[src/rtl/knight_rider_ctrl_if.sv]
// Control/status bundle between the knight-rider sequencer and its host.
interface knight_rider_ctrl_if;
    logic       run;       // 1 = free-run, 0 = stopped / single-step
    logic       step_n;    // active-low pushbutton, asynchronous to the clock
    logic [1:0] speed;     // step period = (8 >> speed) base strobes
    logic       cnt_tick;  // counter step clock, one cycle per move
    logic       up;        // counter direction, 1 = toward SHIFT[0]
    logic [3:0] pos;       // index of lit LED, 0..9
    logic [1:0] state;     // debug: 0 STOP, 1 RUN, 2 DWELL

    modport master (output run, step_n, speed, input cnt_tick, up, pos, state);
    modport slave  (input run, step_n, speed, output cnt_tick, up, pos, state);
endinterface

[src/rtl/knight_rider_ctrl.sv]
// Knight-rider sequencer: derives step strobes from the clock, runs the
// STOP/RUN/DWELL FSM and drives the shift counter's tick and direction
// through a two-cycle move pipeline so UP always settles before the tick.
module knight_rider_ctrl #(
    parameter int unsigned PRESCALE = 50000,
    parameter int unsigned PS_W     = 16,
    parameter int unsigned DWELL    = 2
) (
    input  logic               clk_i,
    input  logic               clear_ni,
    knight_rider_ctrl_if.slave bus
);

    typedef enum logic [1:0] {
        ST_STOP  = 2'd0,
        ST_RUN   = 2'd1,
        ST_DWELL = 2'd2
    } state_e;

    localparam logic [PS_W-1:0] PS_LAST = PS_W'(PRESCALE - 1);
    localparam logic [3:0]      DW_LAST = 4'((DWELL > 0) ? DWELL - 1 : 0);
    localparam logic [3:0]      POS_MAX = 4'd9;

    state_e          state_q, state_d;
    logic [3:0]      dw_q, dw_d;
    logic [PS_W-1:0] ps_q;
    logic [2:0]      div_q;
    logic [3:0]      per_q;
    logic [2:0]      sync_q;
    logic            mv_q, tick_q, up_q;
    logic [3:0]      pos_q;

    logic            base_stb, div_run, step_stb, step_req, busy;
    logic            dir_next, land_end, move;
    logic [3:0]      pos_land;

    assign base_stb = (ps_q == PS_LAST);
    // Divider only advances while staying out of STOP; leaving RUN/DWELL clears it
    assign div_run  = (state_q != ST_STOP) && bus.run;
    assign step_stb = div_run && base_stb && (div_q == 3'(per_q - 4'd1));
    assign step_req = sync_q[2] & ~sync_q[1];
    assign busy     = mv_q | tick_q;
    assign dir_next = (pos_q == POS_MAX) ? 1'b1 : (pos_q == 4'd0) ? 1'b0 : up_q;
    assign pos_land = dir_next ? pos_q - 4'd1 : pos_q + 4'd1;
    assign land_end = (pos_land == 4'd0) || (pos_land == POS_MAX);

    // Base strobe prescaler, free-running
    always_ff @(posedge clk_i or negedge clear_ni) begin
        if (!clear_ni) ps_q <= '0;
        else           ps_q <= base_stb ? '0 : ps_q + PS_W'(1);
    end

    // Step divider; SPEED is captured only when the divider (re)loads
    always_ff @(posedge clk_i or negedge clear_ni) begin
        if (!clear_ni) begin
            div_q <= '0;
            per_q <= 4'd8;
        end else if (!div_run) begin
            div_q <= '0;
            per_q <= 4'd8 >> bus.speed;
        end else if (base_stb) begin
            if (div_q == 3'(per_q - 4'd1)) begin
                div_q <= '0;
                per_q <= 4'd8 >> bus.speed;
            end else begin
                div_q <= div_q + 3'd1;
            end
        end
    end

    // STEP key synchroniser plus previous-sample register for falling-edge detect
    always_ff @(posedge clk_i or negedge clear_ni) begin
        if (!clear_ni) sync_q <= '0;
        else           sync_q <= {sync_q[1:0], bus.step_n};
    end

    // FSM state and dwell counter registers
    always_ff @(posedge clk_i or negedge clear_ni) begin
        if (!clear_ni) begin
            state_q <= ST_STOP;
            dw_q    <= '0;
        end else begin
            state_q <= state_d;
            dw_q    <= dw_d;
        end
    end

    // FSM next state, dwell counting and move issue
    always_comb begin
        state_d = state_q;
        dw_d    = dw_q;
        move    = 1'b0;
        case (state_q)
            ST_STOP: begin
                if (bus.run) begin
                    state_d = ST_RUN;
                end else if (step_req && !busy) begin
                    move = 1'b1;
                end
            end
            ST_RUN: begin
                if (!bus.run) begin
                    state_d = ST_STOP;
                end else if (step_stb) begin
                    move = 1'b1;
                    if ((DWELL > 0) && land_end) begin
                        state_d = ST_DWELL;
                        dw_d    = '0;
                    end
                end
            end
            ST_DWELL: begin
                if (!bus.run) begin
                    state_d = ST_STOP;
                    dw_d    = '0;
                end else if (step_stb) begin
                    if (dw_q == DW_LAST) state_d = ST_RUN;
                    else                 dw_d    = dw_q + 4'd1;
                end
            end
            default: state_d = ST_STOP;
        endcase
    end

    // Move pipeline: direction at issue, tick and position one cycle later
    always_ff @(posedge clk_i or negedge clear_ni) begin
        if (!clear_ni) begin
            mv_q   <= 1'b0;
            tick_q <= 1'b0;
            up_q   <= 1'b0;
            pos_q  <= '0;
        end else begin
            mv_q   <= move;
            tick_q <= mv_q;
            if (move) up_q  <= dir_next;
            if (mv_q) pos_q <= up_q ? pos_q - 4'd1 : pos_q + 4'd1;
        end
    end

    assign bus.cnt_tick = tick_q;
    assign bus.up       = up_q;
    assign bus.pos      = pos_q;
    assign bus.state    = state_q;

endmodule

[src/flat_wrapper.sv]
// flat-port wrapper written by rule: the top's interface ports become plain ports
module knight_rider_ctrl_flat 
#(
    parameter int unsigned PRESCALE = 50000,
    parameter int unsigned PS_W     = 16,
    parameter int unsigned DWELL    = 2
)
  (clk_i, clear_ni, bus_run, bus_step_n, bus_speed, bus_cnt_tick, bus_up, bus_pos, bus_state);
  knight_rider_ctrl_if bus_i ();
  input  logic clk_i;
  input  logic clear_ni;
  input wire logic [$bits(bus_i.run)-1:0] bus_run;
  input wire logic [$bits(bus_i.step_n)-1:0] bus_step_n;
  input wire logic [$bits(bus_i.speed)-1:0] bus_speed;
  output wire logic [$bits(bus_i.cnt_tick)-1:0] bus_cnt_tick;
  output wire logic [$bits(bus_i.up)-1:0] bus_up;
  output wire logic [$bits(bus_i.pos)-1:0] bus_pos;
  output wire logic [$bits(bus_i.state)-1:0] bus_state;
  assign bus_i.run = bus_run;
  assign bus_i.step_n = bus_step_n;
  assign bus_i.speed = bus_speed;
  assign bus_cnt_tick = bus_i.cnt_tick;
  assign bus_up = bus_i.up;
  assign bus_pos = bus_i.pos;
  assign bus_state = bus_i.state;
  knight_rider_ctrl #(.PRESCALE(PRESCALE), .PS_W(PS_W), .DWELL(DWELL)) u_core (.clk_i(clk_i), .clear_ni(clear_ni), .bus(bus_i));
endmodule
[config.mk]
export PLATFORM = ihp-sg13g2
export DESIGN_NAME = knight_rider_ctrl_flat
export DESIGN_NICKNAME = d
export VERILOG_FILES = /design/src/rtl/knight_rider_ctrl_if.sv /design/src/rtl/knight_rider_ctrl.sv /design/src/flat_wrapper.sv
export SDC_FILE = /design/constraint.sdc
export NUM_CORES = 1
export LEC_CHECK = 0
export BUFFER_PORTS_ARGS = -buffer_cell sg13g2_buf_2
export CORE_MARGIN = 18
export CORE_UTILIZATION = 55
export DETAILED_ROUTE_END_ITERATION = 8
export PLACE_DENSITY = 0.76
export SLEW_MARGIN = 20
export SYNTH_ARGS = -nofsm -noshare
export SYNTH_HDL_FRONTEND = slang
export SYNTH_SLANG_ARGS = --single-unit
[constraint.sdc]
create_clock -name clk_i -period 3.3 [get_ports clk_i]
set_input_delay 0.495 -clock clk_i [delete_from_list [all_inputs] [get_ports clk_i]]
set_output_delay 0.495 -clock clk_i [all_outputs]
set_load 0.01 [all_outputs]
==> results.toml <==
[synthesis]
synth_seq_cells = 38
synthCells = 202
yosysTopAreaCell = "dfrbpq_1"
yosysSeqAreaShare_pct = 52.4
synth_fp_nets = 208
synth_top_area_share_pct = 52.4
synth_top_cells_by_area = "dfrbpq_1 (52%), xnor2_1 (5.3%), o21ai_1 (3.6%), nand2_1 (3.3%), nor2_1 (3.3%)"
yosys_warnings = 1
synth_ff_type = "dfrbpq_1"
ys_types = 33
synthesis.area_um2 = 3550
synth_area_per_cell_um2 = 17.6

[drt]
drt-pass1-iter-count = 4
drtIter0Drc = 115
dr_total_vias = 1423
wl_per_cell_um = 21.4
drc = 0
ant_nets = 0
wl_mm = 4.90
via_per_inst = 6.21

[clock_network]
htreeDepth = 3
cts.path.max_buffers = 2
cts_resized = 0
post_cts.repair.setup_buffers = 0
hold_buffers = 0
clk_latency_ps = 220
clock_sinks = 38
clock-root-buffer = "buf_4"
cts_buffers = 9
cts_tree = "built"
cts.clk_slew.worst_paths_ps = 40

[global_route]
grt_pass1_wl_mm = 8.16
grt_pass1_vias = 1443
grt_overflow_total = 0
grt_max_degree = 9
antenna_found_initial = 0
track_usage_pct = 5.43

[cells_and_area]
layout.area.seq_um2 = 1860
fin_nets = 235
design_area_um2 = 3790
mostFrequentLayoutCells = "dfrbpq_1 (38), nand2_1 (16), nor2_1 (16), o21ai_1 (14)"
multiInputGateArea_um2 = 1550
layout-drive-gt1-share_pct = 12.7
layout_commonest_cell = "dfrbpq_1"
num_antenna_cells = 0
fillCellCount = 314
area_growth_pct = 6.64
fin_cells = 229

[setup_path]
crit_chain = "nor2b_2 > nand4_1 > or4_1 > o21ai_1 > or2_1 > mux2_1"
crit_arrival_ps = 1660
crit_type = "register to register"
startpoint_type = "register"
crit_buf_inv = 0
critPathMaxFanout = 7
slowest_stage = "or4_1"
cp-end-kind = "register"
cp.required_ps = 3410
critical_path.top_delay_family = "simple AND/OR/NAND/NOR gates"
crit_path_max_incr_delay_ps = 340

[floorplanning]
initial_utilization_pct = 56.2
rows = 21
die_h_um = 116
taps = 0
die_w_um = 116
core_area_um2 = 6330
ios = 14
die-area_um2 = 13500

[timing]
setup_tns_ps = 0
setup_viol_count_final = 0
worst_slew_pin_slew_ps = 250
rsz0062_at_grt = "no"
final.period_utilization_pct = 47.0
fmax_mhz = 645
setup_ws_ps = 1750
slew_headroom_pct = 90.0
skew_ps = 5.94
hold_viol_final = 0
slew_viol_final = 0
drv_fanout = 0
min_period_ps = 1550

[pwr]
power.density_nw_per_um2 = 262
leakage_nw = 180
ir_drop_mv = 1.46
finalPower_uw = 993

[flow_run]
maxCapViolCount = 0

[status]
status = "finished clean"

[placement]
place.detailed.hpwl_mm = 3.64
post-place-ws_ps = 1790
port_buffers = 13
dpl_cell_area_um2 = 3650
place.gp.congestion = 0.485
place_inst = 218

[worst_hold_path]
worst_hold_path_type = "register to register"
[area by class of cell]
type                            instances  share of cell area [%]
Multi-Input combinational cell        149                    41.0
Timing Repair Buffer                   22                    4.83
Sequential cell                        38                    49.1
Clock inverter                          2                   0.287
Clock buffer                            9                    3.45
Inverter                                9                    1.34
[registers in the layout, summed over array words and instances (netlist names)]
| name | flops |
|---|---|
| u_core.ps_q | 16 |
| u_core.bus.pos | 4 |
| u_core.dw_q | 4 |
| u_core.div_q | 3 |
| u_core.per_q | 3 |
| u_core.sync_q | 3 |
| u_core.bus.state | 2 |
| u_core.bus.cnt_tick | 1 |
| u_core.bus.up | 1 |
| u_core.mv_q | 1 |
[final timing paths]
path | start | to | slack [ps] | depth (start not counted)
setup / recovery | u_core.ps_q[6] | u_core.per_q[0] | 1750 | 6
hold / removal | u_core.sync_q[0] | u_core.sync_q[1] | 200 | 0
setup reg to reg | u_core.ps_q[6] | u_core.per_q[0] | 1750 | 6
hold reg to reg | u_core.sync_q[0] | u_core.sync_q[1] | 200 | 0
max in group asynchronous | clear_ni | u_core.bus.pos[2] | 2220 | 3
min in group asynchronous | clear_ni | u_core.ps_q[14] | 510 | 1
[per-stage QoR]
step / hold slack [ps] / utilization (%)
floorplan: 184 / -
global placement: 196 / 57.7
detailed placement: 197 / 57.7
CTS: 209 / 59.9
global route: 215 / 59.9
finish: 205 / 59.9
[where the power goes]
part / internal [mW] / switching [mW]
Sequential: 0.651 / 0.0261
Clock: 0.102 / 0.103
Combinational: 0.0516 / 0.0582
Total: 0.805 / 0.188
[cells by family (layout without fill, tap and decap cells)]
| kind of cell | after synthesis | after routing | share of synthesized area, % |
|---|---|---|---|
| DFF | 38 | 38 | 52.4 |
| buffers and inverters | 15 | 42 | 3.93 |
| muxes | 3 | 3 | 1.53 |
| xor gates and xnor gates | 20 | 20 | 8.17 |
| and+or+nand+nor | 101 | 101 | 27.1 |
| AOI/OAI and AO/OA | 25 | 25 | 6.89 |
[layer usage]
layer / wire length, um / part of all wire [%] / vias up / GRT usage (%)
Metal1: - / - / 772 / -
Metal4: 74 / 1.5 / 0 / 0
Metal5: 0 / 0 / - / 0
Metal3: 2250 / 46 / 21 / 8.66
Metal2: 2570 / 52 / 630 / 13.7
[worst reg2reg max path: cells and delay by family (launching register included)]
family	cells	stage delay [ps]
and+or+nand+nor	4	890
AOI/OAI and AO/OA	1	150
DFF	1	220
muxes	1	190
[cells in the mapped netlist (2+ instances only)]
cell type / number
nor3_2: 2
nand3b_1: 5
a21o_1: 3
a21oi_1: 6
buf_4: 4
nand4_1: 5
and2_1: 5
inv_1: 8
mux2_1: 3
nor3_1: 8
xnor2_1: 13
and3_1: 3
nor2_1: 16
o21ai_1: 14
nand2b_1: 6
or4_1: 3
nor2b_1: 10
nand3_1: 11
dfrbpq_1: 38
nand2_1: 16
xor2_1: 7
or2_1: 5
Power figures use the tool's default switching activity.
